The PDK used here is ASAP7 with modified .lib files: the timing, capacitance and power values were changed, while the .lef, .gds and wire RC files are unchanged. All results below are for the modified .lib, and differ from what the original PDK gives.

<file path="src/rtl/tv80_regbank.sv">
// TV80-style register bank: two 8-entry halves (H/L) with an alternate bank
// for shadowed registers (EXX) and DE/HL renaming per bank (EXDEHL).
module tv80_regbank #(
  parameter int                DW          = 8,
  parameter int                AW          = 3,
  parameter logic [2**AW-1:0]  SHADOW_MASK = 8'b0000_0111,
  parameter int                DE_ADDR     = 1,
  parameter int                HL_ADDR     = 2,
  parameter int                BYPASS      = 0,
  parameter logic [DW-1:0]     RST_VAL     = '0
) (
  input  logic          clk,
  input  logic          reset,
  input  logic          CEN,
  input  logic [AW-1:0] AddrA,
  input  logic [AW-1:0] AddrB,
  input  logic [AW-1:0] AddrC,
  input  logic [DW-1:0] DIH,
  input  logic [DW-1:0] DIL,
  input  logic          WEH,
  input  logic          WEL,
  input  logic          EXX,
  input  logic          EXDEHL,
  output logic [DW-1:0] DOAH,
  output logic [DW-1:0] DOAL,
  output logic [DW-1:0] DOBH,
  output logic [DW-1:0] DOBL,
  output logic [DW-1:0] DOCH,
  output logic [DW-1:0] DOCL,
  output logic          bank_o,
  output logic [1:0]    dehl_o
);

  localparam int            NREG  = 2**AW;
  localparam int            NPHYS = 2*NREG;
  localparam logic [AW-1:0] DE_A  = AW'(DE_ADDR);
  localparam logic [AW-1:0] HL_A  = AW'(HL_ADDR);
  localparam logic          BYP   = (BYPASS != 0);

  logic [DW-1:0] regH_q [NPHYS];
  logic [DW-1:0] regL_q [NPHYS];
  logic          bank_q, bank_d;
  logic [1:0]    dehl_q, dehl_d;
  logic [AW:0]   physA, physB, physC;
  logic          wrH, wrL;

  // Shadow selection uses the logical address; DE/HL renaming only alters the low index bits.
  function automatic logic [AW:0] physIdx(input logic [AW-1:0] a,
                                          input logic          bank,
                                          input logic [1:0]    dehl);
    logic [AW-1:0] ren;
    ren = a;
    if (dehl[bank]) begin
      if (a == DE_A)      ren = HL_A;
      else if (a == HL_A) ren = DE_A;
    end
    return {SHADOW_MASK[a] & bank, ren};
  endfunction

  assign physA = physIdx(AddrA, bank_q, dehl_q);
  assign physB = physIdx(AddrB, bank_q, dehl_q);
  assign physC = physIdx(AddrC, bank_q, dehl_q);

  assign wrH = CEN & WEH;
  assign wrL = CEN & WEL;

  // Port A always addresses the write target, so its bypass needs no index compare.
  assign DOAH = (BYP && wrH) ? DIH : regH_q[physA];
  assign DOAL = (BYP && wrL) ? DIL : regL_q[physA];
  assign DOBH = (BYP && wrH && physB == physA) ? DIH : regH_q[physB];
  assign DOBL = (BYP && wrL && physB == physA) ? DIL : regL_q[physB];
  assign DOCH = (BYP && wrH && physC == physA) ? DIH : regH_q[physC];
  assign DOCL = (BYP && wrL && physC == physA) ? DIL : regL_q[physC];

  assign bank_o = bank_q;
  assign dehl_o = dehl_q;

  always_comb begin
    bank_d = bank_q;
    dehl_d = dehl_q;
    if (CEN && EXDEHL) dehl_d[bank_q] = ~dehl_q[bank_q];
    if (CEN && EXX)    bank_d = ~bank_q;
  end

  always_ff @(posedge clk) begin
    if (reset) begin
      bank_q <= 1'b0;
      dehl_q <= 2'b00;
      for (int i = 0; i < NPHYS; i++) begin
        regH_q[i] <= RST_VAL;
        regL_q[i] <= RST_VAL;
      end
    end else begin
      bank_q <= bank_d;
      dehl_q <= dehl_d;
      if (wrH) regH_q[physA] <= DIH;
      if (wrL) regL_q[physA] <= DIL;
    end
  end

endmodule

</file>
<file path="config.mk">
export PLATFORM = asap7
export DESIGN_NAME = tv80_regbank
export DESIGN_NICKNAME = d
export VERILOG_FILES = /design/src/rtl/tv80_regbank.sv
export SDC_FILE = /design/constraint.sdc
export NUM_CORES = 1
export LEC_CHECK = 0
export ABC_CLOCK_PERIOD_IN_PS = 610
export BUFFER_PORTS_ARGS = -buffer_cell BUFx2_ASAP7_75t_R
export CORE_UTILIZATION = 55
export CORNER = TC
export DETAILED_ROUTE_END_ITERATION = 10
export PLACE_DENSITY_LB_ADDON = 0.3
export SYNTH_ARGS = -nofsm -noshare
export SYNTH_HDL_FRONTEND = slang
export SYNTH_SLANG_ARGS = --single-unit
export TC_NLDM_LIB_FILES = /design/modified/asap7sc7p5t_AO_RVT_TT_nldm_211120.lib /design/modified/asap7sc7p5t_INVBUF_RVT_TT_nldm_220122.lib /design/modified/asap7sc7p5t_OA_RVT_TT_nldm_211120.lib /design/modified/asap7sc7p5t_SIMPLE_RVT_TT_nldm_211120.lib /design/modified/asap7sc7p5t_SEQ_RVT_TT_nldm_220123.lib
</file>
<file path="constraint.sdc">
# times in ps, capacitances in fF
create_clock -name clk -period 610 [get_ports clk]
set_clock_uncertainty 20 [all_clocks]
set_input_delay 122 -clock clk [delete_from_list [all_inputs] [get_ports clk]]
set_output_delay 122 -clock clk [all_outputs]
set_load 10 [all_outputs]
</file>
<file path="asap7_excerpts/config.mk">
# Some lines of asap7/config.mk
# The design's config.mk overrides what is set with ?=.
export DONT_USE_CELLS          = *x1p*_ASAP7* *xp*_ASAP7*
export DONT_USE_CELLS          += SDF* ICG*
export PLACE_DENSITY ?= 0.60
export MIN_ROUTING_LAYER       ?= M2
export MIN_CLK_ROUTING_LAYER   ?= M4
export MAX_ROUTING_LAYER       ?= M7
</file>
<file path="asap7_excerpts/tech.lef">
# Some lines of asap7/lef/asap7_tech_1x_201209.lef
LAYER M2
  TYPE ROUTING ;
  DIRECTION HORIZONTAL ;
  WIDTH 0.018 ;
  PITCH 0.045 0.036 ;
END M2
LAYER M3
  TYPE ROUTING ;
  DIRECTION VERTICAL ;
  PITCH 0.036 ;
  WIDTH 0.018 ;
END M3
LAYER M4
  TYPE ROUTING ;
  DIRECTION HORIZONTAL ;
  PITCH 0.048 ;
  WIDTH 0.024 ;
END M4
LAYER M5
  TYPE ROUTING ;
  DIRECTION VERTICAL ;
  PITCH 0.048 ;
  WIDTH 0.024 ;
END M5
LAYER M6
  TYPE ROUTING ;
  DIRECTION HORIZONTAL ;
  PITCH 0.064 ;
  WIDTH 0.032 ;
END M6
LAYER M7
  TYPE ROUTING ;
  DIRECTION VERTICAL ;
  PITCH 0.064 ;
  WIDTH 0.032 ;
  TYPE ROUTING ;
  DIRECTION VERTICAL ;
END M7
# Some lines of asap7/lef/asap7sc7p5t_28_R_1x_220121a.lef
SITE asap7sc7p5t
  CLASS CORE ;
  SIZE 0.054 BY 0.270 ;
END asap7sc7p5t
</file>
<file path="asap7_excerpts/setRC.tcl">
# Some lines of asap7/setRC.tcl
# kohm/um and fF/um, for estimates until the routed wires are extracted.
set_layer_rc -layer M2 -resistance 4.62311E-02 -capacitance 1.84542E-01
set_layer_rc -layer M3 -resistance 3.63251E-02 -capacitance 1.53955E-01
set_layer_rc -layer M4 -resistance 2.03083E-02 -capacitance 1.89434E-01
set_layer_rc -layer M5 -resistance 1.93005E-02 -capacitance 1.71593E-01
set_layer_rc -layer M6 -resistance 1.18619E-02 -capacitance 1.76146E-01
set_layer_rc -layer M7 -resistance 1.25311E-02 -capacitance 1.47030E-01
set_wire_rc -signal -resistance 3.23151E-02 -capacitance 1.73323E-01
set_wire_rc -clock -resistance 5.13971E-02 -capacitance 1.44549E-01
</file>
<file path="asap7_excerpts/modified/cells.lib">
/* Modified .lib (not the original ASAP7 values) */
/* An excerpt, not the whole library; the values are the modified ones that the flow read. Cells:
   for some kinds of gate, the type with the most instances after synthesis. Some cells of the worst
   setup path after synthesis are included. Some of that path's arcs have their delay table, with
   only the index points near the path's slews and loads. Further tables are examples, with their
   first few index points only. Units and nominal conditions, the same in each file, are given once.
   Everything else is left out. */
/* /design/modified/asap7sc7p5t_AO_RVT_TT_nldm_211120.lib (modified) */
library (asap7sc7p5t_AO_RVT_TT_nldm_211120) {
  delay_model : table_lookup;
  capacitive_load_unit (1,ff);
  leakage_power_unit : "1pW";
  time_unit : "1ps";
  voltage_unit : "1V";
  nom_voltage : 0.7;
  lu_table_template (delay_template_7x7_x1) {
    variable_1 : input_net_transition;
    variable_2 : total_output_net_capacitance;
  }
  power_lut_template (power_template_7x7_x1) {
    variable_1 : input_transition_time;
    variable_2 : total_output_net_capacitance;
  }
  cell (AO221x1_ASAP7_75t_R) {
    area : 0.1458;
    leakage_power () {
      value : 76.6062;
    }
    pin (Y) {
      direction : output;
      function : "(A1 * A2) + (B1 * B2) + (C)";
      max_capacitance : 46.08;
      internal_power () {
        related_pin : "C";
        when : "(!A1 * !A2 * !B1 * !B2)";
        rise_power (power_template_7x7_x1) {
          index_1 ("5, 10, 20");
          index_2 ("0.72, 1.44");
          values ( \
            "0.085161, 0.0885852", \
            "0.0831149, 0.0863922", \
            "0.079135, 0.0814618" \
          );
        }
      }
    }
    pin (A1) {
      direction : input;
      capacitance : 0.52382;
    }
    pin (A2) {
      direction : input;
      capacitance : 0.485743;
    }
    pin (B1) {
      direction : input;
      capacitance : 0.574798;
    }
    pin (B2) {
      direction : input;
      capacitance : 0.538299;
    }
    pin (C) {
      direction : input;
      capacitance : 0.53464;
    }
  }
  cell (AOI211x1_ASAP7_75t_R) {
    area : 0.17496;
    pin (Y) {
      direction : output;
      function : "(!A1 * !B * !C) + (!A2 * !B * !C)";
      max_capacitance : 46.08;
      timing () {
        related_pin : "A2";
        timing_sense : negative_unate;
        timing_type : combinational;
        cell_fall (delay_template_7x7_x1) {
          index_1 ("20, 40");
          index_2 ("0.72, 1.44");
          values ( \
            "27.8611, 33.9406", \
            "36.0138, 43.3935" \
          );
        }
      }
    }
    pin (A1) {
      direction : input;
      capacitance : 0.911701;
    }
    pin (A2) {
      direction : input;
      capacitance : 1.00461;
    }
    pin (B) {
      direction : input;
      capacitance : 0.977546;
    }
    pin (C) {
      direction : input;
      capacitance : 1.07025;
    }
  }
}
/* /design/modified/asap7sc7p5t_INVBUF_RVT_TT_nldm_220122.lib (modified) */
library (asap7sc7p5t_INVBUF_RVT_TT_nldm_211120) {
  lu_table_template (delay_template_7x7_x1) {
    variable_1 : input_net_transition;
    variable_2 : total_output_net_capacitance;
  }
  cell (BUFx2_ASAP7_75t_R) {
    area : 0.0729;
    leakage_power () {
      value : 99.591;
    }
    pin (Y) {
      direction : output;
      function : "A";
      max_capacitance : 92.16;
    }
    pin (A) {
      direction : input;
      capacitance : 0.619764;
    }
  }
  cell (BUFx3_ASAP7_75t_R) {
    area : 0.08748;
    pin (Y) {
      direction : output;
      function : "A";
      max_capacitance : 92.16;
      timing () {
        related_pin : "A";
        timing_sense : positive_unate;
        timing_type : combinational;
        cell_fall (delay_template_7x7_x1) {
          index_1 ("20, 40");
          index_2 ("5.76, 11.52, 23.04");
          values ( \
            "38.3227, 47.2323, 64.6117", \
            "47.1525, 56.328, 73.5435" \
          );
        }
      }
    }
    pin (A) {
      direction : input;
      capacitance : 0.730324;
    }
  }
  cell (INVx1_ASAP7_75t_R) {
    area : 0.04374;
    leakage_power () {
      value : 19.4403;
    }
    pin (Y) {
      direction : output;
      function : "!A";
      max_capacitance : 46.08;
    }
    pin (A) {
      direction : input;
      capacitance : 0.750113;
    }
  }
  cell (INVx3_ASAP7_75t_R) {
    area : 0.0729;
    pin (Y) {
      direction : output;
      function : "!A";
      max_capacitance : 92.16;
      timing () {
        related_pin : "A";
        timing_sense : negative_unate;
        timing_type : combinational;
        cell_rise (delay_template_7x7_x1) {
          index_1 ("40, 80");
          index_2 ("5.76, 11.52, 23.04");
          values ( \
            "43.8563, 61.0493, 90.0232", \
            "59.5537, 83.4371, 118.427" \
          );
        }
      }
    }
    pin (A) {
      direction : input;
      capacitance : 2.1379;
    }
  }
}
/* /design/modified/asap7sc7p5t_OA_RVT_TT_nldm_211120.lib (modified) */
library (asap7sc7p5t_OA_RVT_TT_nldm_211120) {
  lu_table_template (delay_template_7x7_x1) {
    variable_1 : input_net_transition;
    variable_2 : total_output_net_capacitance;
  }
  power_lut_template (power_template_7x7_x1) {
    variable_1 : input_transition_time;
    variable_2 : total_output_net_capacitance;
  }
  cell (OAI21x1_ASAP7_75t_R) {
    area : 0.11664;
    leakage_power () {
      value : 63.0383;
    }
    pin (Y) {
      direction : output;
      function : "(!A1 * !A2) + (!B)";
      max_capacitance : 46.08;
      timing () {
        related_pin : "A1";
        timing_sense : negative_unate;
        timing_type : combinational;
        cell_rise (delay_template_7x7_x1) {
          index_1 ("5, 10");
          index_2 ("0.72, 1.44");
          values ( \
            "17.8737, 22.8038", \
            "20.4981, 25.4777" \
          );
        }
      }
      internal_power () {
        related_pin : "B";
        when : "(!A1 * A2)";
        rise_power (power_template_7x7_x1) {
          index_1 ("5, 10, 20");
          index_2 ("0.72, 1.44, 2.88");
          values ( \
            "0.394419, 0.398655, 0.405462", \
            "0.38293, 0.390602, 0.393391", \
            "0.377937, 0.38018, 0.389025" \
          );
        }
      }
    }
    pin (A1) {
      direction : input;
      capacitance : 1.05678;
    }
    pin (A2) {
      direction : input;
      capacitance : 0.904872;
    }
    pin (B) {
      direction : input;
      capacitance : 1.18816;
    }
  }
}
/* /design/modified/asap7sc7p5t_SIMPLE_RVT_TT_nldm_211120.lib (modified) */
library (asap7sc7p5t_SIMPLE_RVT_TT_nldm_211120) {
  lu_table_template (delay_template_7x7_x1) {
    variable_1 : input_net_transition;
    variable_2 : total_output_net_capacitance;
  }
  cell (AND3x1_ASAP7_75t_R) {
    area : 0.08748;
    leakage_power () {
      value : 39.2964;
    }
    pin (Y) {
      direction : output;
      function : "(A * B * C)";
      max_capacitance : 46.08;
      timing () {
        related_pin : "A";
        timing_sense : positive_unate;
        timing_type : combinational;
        cell_rise (delay_template_7x7_x1) {
          index_1 ("5, 10, 20");
          index_2 ("0.72, 1.44");
          values ( \
            "26.9409, 31.5933", \
            "28.5348, 33.2453", \
            "32.0601, 36.6352" \
          );
        }
      }
    }
    pin (A) {
      direction : input;
      capacitance : 0.518984;
    }
    pin (B) {
      direction : input;
      capacitance : 0.486653;
    }
    pin (C) {
      direction : input;
      capacitance : 0.486015;
    }
  }
  cell (NAND2x1_ASAP7_75t_R) {
    area : 0.08748;
    leakage_power () {
      value : 66.6019;
    }
    pin (Y) {
      direction : output;
      function : "(!A) + (!B)";
      max_capacitance : 46.08;
    }
    pin (A) {
      direction : input;
      capacitance : 1.109;
    }
    pin (B) {
      direction : input;
      capacitance : 1.10917;
    }
  }
  cell (NAND2x2_ASAP7_75t_R) {
    area : 0.1458;
    pin (Y) {
      direction : output;
      function : "(!A) + (!B)";
      max_capacitance : 92.16;
      timing () {
        related_pin : "B";
        timing_sense : negative_unate;
        timing_type : combinational;
        cell_rise (delay_template_7x7_x1) {
          index_1 ("20, 40");
          index_2 ("5.76, 11.52");
          values ( \
            "44.6907, 67.3223", \
            "58.9609, 82.3431" \
          );
        }
      }
    }
    pin (A) {
      direction : input;
      capacitance : 2.1527;
    }
    pin (B) {
      direction : input;
      capacitance : 2.28426;
    }
  }
  cell (NOR3x1_ASAP7_75t_R) {
    area : 0.16038;
    leakage_power () {
      value : 58.0853;
    }
    pin (Y) {
      direction : output;
      function : "(!A * !B * !C)";
      max_capacitance : 46.08;
      timing () {
        related_pin : "A";
        timing_sense : negative_unate;
        timing_type : combinational;
        cell_rise (delay_template_7x7_x1) {
          index_1 ("5, 10");
          index_2 ("0.72, 1.44");
          values ( \
            "11.7291, 15.5534", \
            "13.4529, 17.3833" \
          );
        }
      }
    }
    pin (A) {
      direction : input;
      capacitance : 1.15794;
    }
    pin (B) {
      direction : input;
      capacitance : 1.12482;
    }
    pin (C) {
      direction : input;
      capacitance : 1.08698;
    }
  }
  cell (OR3x1_ASAP7_75t_R) {
    area : 0.08748;
    leakage_power () {
      value : 37.5389;
    }
    pin (Y) {
      direction : output;
      function : "(A) + (B) + (C)";
      max_capacitance : 46.08;
      timing () {
        related_pin : "B";
        timing_sense : positive_unate;
        timing_type : combinational;
        cell_fall (delay_template_7x7_x1) {
          index_1 ("20, 40");
          index_2 ("5.76, 11.52, 23.04");
          values ( \
            "59.9229, 82.5002, 126.692", \
            "65.3582, 87.9238, 132.107" \
          );
        }
      }
    }
    pin (A) {
      direction : input;
      capacitance : 0.697981;
    }
    pin (B) {
      direction : input;
      capacitance : 0.652613;
    }
    pin (C) {
      direction : input;
      capacitance : 0.652951;
    }
  }
  cell (XNOR2x2_ASAP7_75t_R) {
    area : 0.16038;
    leakage_power () {
      value : 113.538;
    }
    pin (Y) {
      direction : output;
      function : "(A * B) + (!A * !B)";
      max_capacitance : 92.16;
      timing () {
        related_pin : "A";
        timing_sense : positive_unate;
        timing_type : combinational;
        when : "B";
        cell_rise (delay_template_7x7_x1) {
          index_1 ("5, 10, 20");
          index_2 ("1.44, 2.88, 5.76");
          values ( \
            "26.1426, 30.5545, 38.1312", \
            "27.521, 31.9323, 39.5105", \
            "30.2048, 34.6016, 42.1516" \
          );
        }
      }
    }
    pin (A) {
      direction : input;
      capacitance : 1.15746;
    }
    pin (B) {
      direction : input;
      capacitance : 1.11901;
    }
  }
}
/* /design/modified/asap7sc7p5t_SEQ_RVT_TT_nldm_220123.lib (modified) */
library (asap7sc7p5t_SEQ_RVT_TT_nldm_220123) {
  lu_table_template (delay_template_7x7) {
    variable_1 : input_net_transition;
    variable_2 : total_output_net_capacitance;
  }
  power_lut_template (passive_power_template_7x1) {
    variable_1 : input_transition_time;
  }
  cell (DFFHQNx1_ASAP7_75t_R) {
    area : 0.2916;
    leakage_power () {
      value : 117.166;
    }
    pin (QN) {
      direction : output;
      function : "IQN";
      max_capacitance : 46.08;
      timing () {
        related_pin : "CLK";
        timing_sense : non_unate;
        timing_type : rising_edge;
        cell_fall (delay_template_7x7) {
          index_1 ("5, 10");
          index_2 ("2.88, 5.76");
          values ( \
            "99.6169, 120.617", \
            "102.554, 123.556" \
          );
        }
      }
    }
    pin (CLK) {
      direction : input;
      capacitance : 0.536452;
      internal_power () {
        when : "(!D * !QN)";
        fall_power (passive_power_template_7x1) {
          index_1 ("5, 10");
          values ( \
            "0.631221, 0.627446" \
          );
        }
      }
    }
    pin (D) {
      direction : input;
      capacitance : 0.631469;
    }
    ff (IQN,IQNN) {
      clocked_on : "CLK";
      next_state : "!D";
    }
  }
}
</file>
Results with the modified .lib:
Word-level counts from Yosys, hierarchy flattened
Memory sizes are Yosys's and may differ from the RTL's. Cells that the tools add are included.

$lt $le $gt $ge: 5. Eq/ne operators: 6. Multiplexer cells: 31. Bitwise gates (word level): 7. Reduce and logical (&&, ||, !) cells: 5.

Operators with widths (number): two-way mux 3 bit (9); two-way mux 1 bit (16); two-way mux 8 bit (2); OR reduction 8 bit (2); less-than comparator 3 x 4 -> 1 bit (second input constant) (3); == test 3 x 1 -> 1 bit (second input constant) (3); == test 3 x 2 -> 1 bit (second input constant) (3); two-way mux 4 bit (2); AND 1 bit (5); logical AND 1 bit (3); bitwise mux 2 bit (1); less-than comparator 1 x 2 -> 1 bit (second input constant) (1); NOT 1 bit (2); demux 1 bit (select 1 bit) (1); >= comparator 1 bit (second input constant) (1).

Register bits after elaboration: 3. RAM bits: 256. Bits in read-only memories: 24. Input port bits: 32. Output and inout port bits: 51. Logic and storage cells: 61. Memories: 5.

Memories: regH_q (depth 16, bits a word 8, read ports 3, clocked after memory_dff 0, write ports 16, RTL line 40) `logic [DW-1:0] regH_q [NPHYS];`; regL_q (depth 16, bits a word 8, read ports 3, clocked after memory_dff 0, write ports 16, RTL line 41) `logic [DW-1:0] regL_q [NPHYS];`; (name not given) (depth 8, bits a word 1, read ports 1, clocked after memory_dff 0, write ports 0, RTL line 57) `return {SHADOW_MASK[a] & bank, ren};`; (name not given) (depth 8, bits a word 1, read ports 1, clocked after memory_dff 0, write ports 0, RTL line 57); (name not given) (depth 8, bits a word 1, read ports 1, clocked after memory_dff 0, write ports 0, RTL line 57).

Logic depth before layout (Yosys ltp)
Depth in word-level cells: 6. Gate-level depth with buffers: 10. Gate-level depth less buffers: 6.

Worst setup path after synthesis
Ideal clock, no wire load.

Path kind: reg-to-output. Start point: reg bank_q (netlist: bank_o). End point: out DOAH[4]. Data arrival time: 563.4 ps. Data required time: 468.0 ps. Setup slack: -95.4 ps. Stages on the path, launching flop included: 9. Buffers on the path: 2. Cells stage by stage: DFFHQNx1 > INVx3 > AO211x2 > NAND2x1 > BUFx3 > NAND2x2 > BUFx6f > AOI211x1 > OR3x1.

Longest elaborated chain between the ends: 4. Elaborated cells between the ends (all ways): 5. Classes of those cells: 3 x mux; 1 x bitwise; 1 x memory.

RTL lines: from (decl) (RTL line 42) `logic bank_q, bank_d;`; from (signal assigned) (RTL line 94) `bank_q <= bank_d;`; two-way mux 1 bit (not written as such) (2 in a row) (RTL line 53) `if (dehl[bank]) begin`; two-way mux 3 bit (RTL line 53); memory read (16 x 8 bit) *; to (decl) (RTL line 24) `output logic [DW-1:0] DOAH,`.

Every way passes the cells marked *; elsewhere a longest branch is shown, timed or not. The select of a mux whose other input is x is not followed.

Worst setup path after layout
Start point: reg bank_q (netlist: bank_o). End point: out DOAH[0].

Same word-level chain as after synthesis.

Use of the excerpt's cells after synthesis
Cells by type: DFFHQNx1 (number 179, total area 52.196 um2); OAI21x1 (number 171, total area 19.945 um2); INVx1 (number 128, total area 5.599 um2); AO221x1 (number 123, total area 17.933 um2); BUFx2 (number 117, total area 8.529 um2); AND3x1 (number 62, total area 5.424 um2); NOR3x1 (number 48, total area 7.698 um2); OR3x1 (number 40, total area 3.499 um2); BUFx3 (number 18, total area 1.575 um2); NAND2x1 (number 17, total area 1.487 um2); AOI211x1 (number 16, total area 2.799 um2); NAND2x2 (number 3, total area 0.437 um2); XNOR2x2 (number 2, total area 0.321 um2); INVx3 (number 2, total area 0.146 um2); types not in the excerpt (25) (number 450, total area 49.455 um2); all cells (number 1376, total area 177.045 um2).

Cell delays on the worst setup path before layout
Ideal clock, no wire load.

Path kind: reg-to-output. Launch clock arrival: 0.0 ps.

Arcs: DFFHQNx1 (arc CLK to QN, transitions rise to fall, input transition 0.0 ps, fanout 4, output load 4.35 fF, cell delay 107.4 ps, arrival at the output 107.4 ps); INVx3 (arc A to Y, transitions fall to rise, input transition 74.8 ps, fanout 9, output load 15.51 fF, cell delay 92.4 ps, arrival at the output 199.8 ps); AO211x2 (arc A2 to Y, transitions rise to rise, input transition 115.0 ps, fanout 4, output load 2.69 fF, cell delay 72.0 ps, arrival at the output 271.8 ps); NAND2x1 (arc B to Y, transitions rise to fall, input transition 28.8 ps, fanout 2, output load 1.21 fF, cell delay 26.8 ps, arrival at the output 298.6 ps); BUFx3 (arc A to Y, transitions fall to fall, input transition 31.0 ps, fanout 10, output load 7.03 fF, cell delay 45.2 ps, arrival at the output 343.8 ps); NAND2x2 (arc B to Y, transitions fall to rise, input transition 28.3 ps, fanout 7, output load 7.32 fF, cell delay 56.8 ps, arrival at the output 400.6 ps); BUFx6f (arc A to Y, transitions rise to rise, input transition 77.8 ps, fanout 10, output load 9.87 fF, cell delay 50.5 ps, arrival at the output 451.0 ps); AOI211x1 (arc A2 to Y, transitions rise to fall, input transition 28.2 ps, fanout 1, output load 0.65 fF, cell delay 30.6 ps, arrival at the output 481.6 ps); OR3x1 (arc B to Y, transitions fall to fall, input transition 39.3 ps, fanout 1, output load 10.00 fF, cell delay 81.8 ps, arrival at the output 563.4 ps).

Data arrival time: 563.4 ps. Data required time: 468.0 ps. Setup slack: -95.4 ps.

Results with the modified .lib:
==> impl_metrics.env <==
export IMPL_firstDrtPassIters=4
export IMPL_postCtsHoldBufs=0
export IMPL_crit_path_frequent_cell="BUFx6f"
export IMPL_syn_cell_area_um2=177
export IMPL_drv_slew=0
export IMPL_max_stage_delay_ps=104
export IMPL_hold_path_class="in -> reg"
export IMPL_clk_latency_ps=133
export IMPL_synthSimpleGateAreaFrac_pct=15.0
export IMPL_via_per_inst=9.36
export IMPL_post_route_util_pct=65.3
export IMPL_rsz0062_at_grt="yes"
export IMPL_use_m4_pct=6.31
export IMPL_hold_viol=0
export IMPL_cts_htree_levels=4
export IMPL_area_growth_synth_to_final_pct=17.5
export IMPL_drtIter0Drc=520
export IMPL_cp_required_ps=468
export IMPL_ioPinCount=83
export IMPL_drt_wl_total_mm=5.57
export IMPL_fillers=1509
export IMPL_finalCritPeriodShare_pct=131
export IMPL_ant_nets=0
export IMPL_clkSinkCount=179
export IMPL_clk_pin_slew_ps=27
export IMPL_die_h_um=19.9
export IMPL_path_max_fanout=8
export IMPL_layout_common_cells="DFFHQNx1, OAI21x1, OA21x2"
export IMPL_synth_seq_cells=179
export IMPL_placed_area_um2=190
export IMPL_violations="negative setup slack"
export IMPL_grt_max_degree=66
export IMPL_start_util_pct=55.6
export IMPL_rows=66
export IMPL_fin_hold_ws_ps=19.2
export IMPL_gp_congestion=0.625
export IMPL_fp_dieW_um=19.9
export IMPL_crit_buf_inv=2
export IMPL_clock_path_buffers=2
export IMPL_synth_cell_type_count=39
export IMPL_worst_endpoint_arrival_ps=659
export IMPL_max_slew_worst_pin_slew_ps=230
export IMPL_cts_tree="done"
export IMPL_cellPowerDensity_nw_per_um2=4990
export IMPL_synthAdderAreaFrac_pct=0
export IMPL_grt_overflow_total=0
export IMPL_final_common_cell="DFFHQNx1"
export IMPL_grt_pass1_wl_mm=7.99
export IMPL_max_cap_violations=0
export IMPL_grt_pass1_vias=13200
export IMPL_place_port_buffers=82
export IMPL_final_area_um2=208
export IMPL_synth_main_ff_cell="DFFHQNx1"
export IMPL_antenna_cells=0
export IMPL_synth_nets=1408
export IMPL_place_hpwl_mm=3.60
export IMPL_setup_ws_ps=-191
export IMPL_leakage_nw=114
export IMPL_cts_root_buf="BUFx4"
export IMPL_layout_drive_gt1_share_pct=39.3
export IMPL_setup_viol=48
export IMPL_max_slew_margin_pct=28.0
export IMPL_syn_area_per_cell_um2=0.129
export IMPL_nets=1506
export IMPL_vias=15100
export IMPL_status="finished, violations left"
export IMPL_synth_comb_area_leader="compound AO/OA/AOI/OAI gates"
export IMPL_start_kind="flop"
export IMPL_critical_path_slowest_cell="DFFHQNx1"
export IMPL_gr_usage_all_layers_pct=16.8
export IMPL_core_area_um2=319
export IMPL_syn_inst=1376
export IMPL_finalCriticalPeriod_ps=801
export IMPL_dieArea_um2=398
export IMPL_synth_warnings=1
export IMPL_post_drt_wl_per_cell_um=3.44
export IMPL_synth_compound_area_share_pct=44.4
export IMPL_cts_buffers=17
export IMPL_use_m2_pct=36.3
export IMPL_synthArstFlopShare_pct=0
export IMPL_grt_m3_usage_pct=34.7
export IMPL_endpoint_kind="primary output"
export IMPL_max_freq_mhz=1250
export IMPL_ys_seq_area_share_pct=29.5
export IMPL_ir_drop_v=0.00251
export IMPL_crit_type="reg -> out"
export IMPL_cp_cell_sequence="NAND2x1, OA211x2, OR3x1, NAND2x2, BUFx6f, AOI221x1, OR3x2, BUFx6f"
export IMPL_drc_errors=0
export IMPL_critical_path_top_delay_family="simple AND/OR/NAND/NOR gates"
export IMPL_synthXorXnorAreaFrac_pct=0.181
export IMPL_busiest_layer="M2"
==> cells in the mapped netlist, types with 4 or more instances <==
cell	number	area, um^2
INVx1	128	5.60
OR4x1	6	0.612
OR3x1	40	3.50
BUFx6f	12	1.75
AOI211x1	16	2.80
DFFHQNx1	179	52.2
OA211x2	10	1.17
AO21x2	6	0.612
NOR2x1	8	0.700
AO211x2	4	0.933
OAI21x1	171	19.9
AND2x2	27	2.36
AND4x1	6	0.612
NAND2x1	17	1.49
AO221x1	123	17.9
AOI221x1	16	3.27
OR2x2	38	3.32
BUFx3	18	1.57
AND3x1	62	5.42
BUFx2	117	8.53
AO21x1	88	7.70
OA21x2	162	16.5
BUFx4f	5	0.583
NOR3x1	48	7.70
OAI22x1	45	6.56
==> worst paths after layout <==
path	start	end	slack, ps	depth (start not counted)
setup / recovery	bank_o	DOAH[0]	-191	8
hold / removal	EXX	bank_o	19	3
setup reg to reg	dehl_o[0]	regL_q[9][6]	18	7
hold reg to reg	regH_q[6][3]	regH_q[6][3]	106	2
==> routing by layer <==
metal	share of wire (%)	wire length, um
M4	17	973
M5	3.7	208
M6	0	0
M7	0	0
M3	49	2720
M2	30	1670
==> cells by family after synthesis <==
group | count (synthesis)
flip-flops | 179
AND/OR/NAND/NOR | 257
XOR/XNOR | 2
buffers and inverters | 290
AO/OA/AOI/OAI | 648
==> state kept, by name, summed over array words and instances, names as in the netlist <==
| name | cells |
|---|---|
| dehl_o | 2 |
| bank_o | 1 |
| regH_q | 88 |
| regL_q | 88 |
==> repair_timing <==
action                                 4_1_cts  5_1_grt
gates cloned                                24        0
setup endpoints to repair                   48       49
pin swaps                                   52       14
setup buffers                                6        3
endpoints found under the hold margin        0        0
resized for setup                          216       13
==> report_power, final <==
group | internal, mW | leakage (nW) | switching (mW) | total, mW
combinational | 0.140 | 89.6 | 0.154 | 0.294
clock | 0.190 | 4.87 | 0.157 | 0.347
sequential | 0.390 | 20.0 | 0.00886 | 0.399
==> per-stage QoR <==
| stage | power [mW] | cells | setup WS, ps | setup TNS [ps] |
|---|---|---|---|---|
| 2_1_floorplan | 0.602 | 1376 | -82.9 | -1301 |
| 3_3_place_gp | 0.649 | 1554 | -56.0 | -2129 |
| 3_5_place_dp | 0.650 | 1554 | -62.8 | -2233 |
| 4_1_cts | 1.03 | 1616 | -189 | -8124 |
| 5_1_grt | 1.05 | 1619 | -213 | -9193 |
| 6_report | 1.04 | 1619 | -191 | -8348 |
==> layout make-up <==
| type | count | area [um^2] | share of cell area, % |
|---|---|---|---|
| Clock inverter | 10 | 0.860 | 0.413 |
| Sequential cell | 179 | 52.2 | 25.1 |
| Timing Repair Buffer | 217 | 27.9 | 13.4 |
| Multi-Input combinational cell | 925 | 113 | 54.3 |
| Tap cell | 132 | 3.85 | 1.85 |
| Clock buffer | 22 | 4.18 | 2.01 |
| Inverter | 134 | 6.07 | 2.91 |
==> worst min-delay path, delay by kind of cell <==
kind,cells,cell delay (ps)
buffers and inverters,1,22
AO/OA/AOI/OAI,2,56
Note: power is estimated with default switching activity, not from simulation.
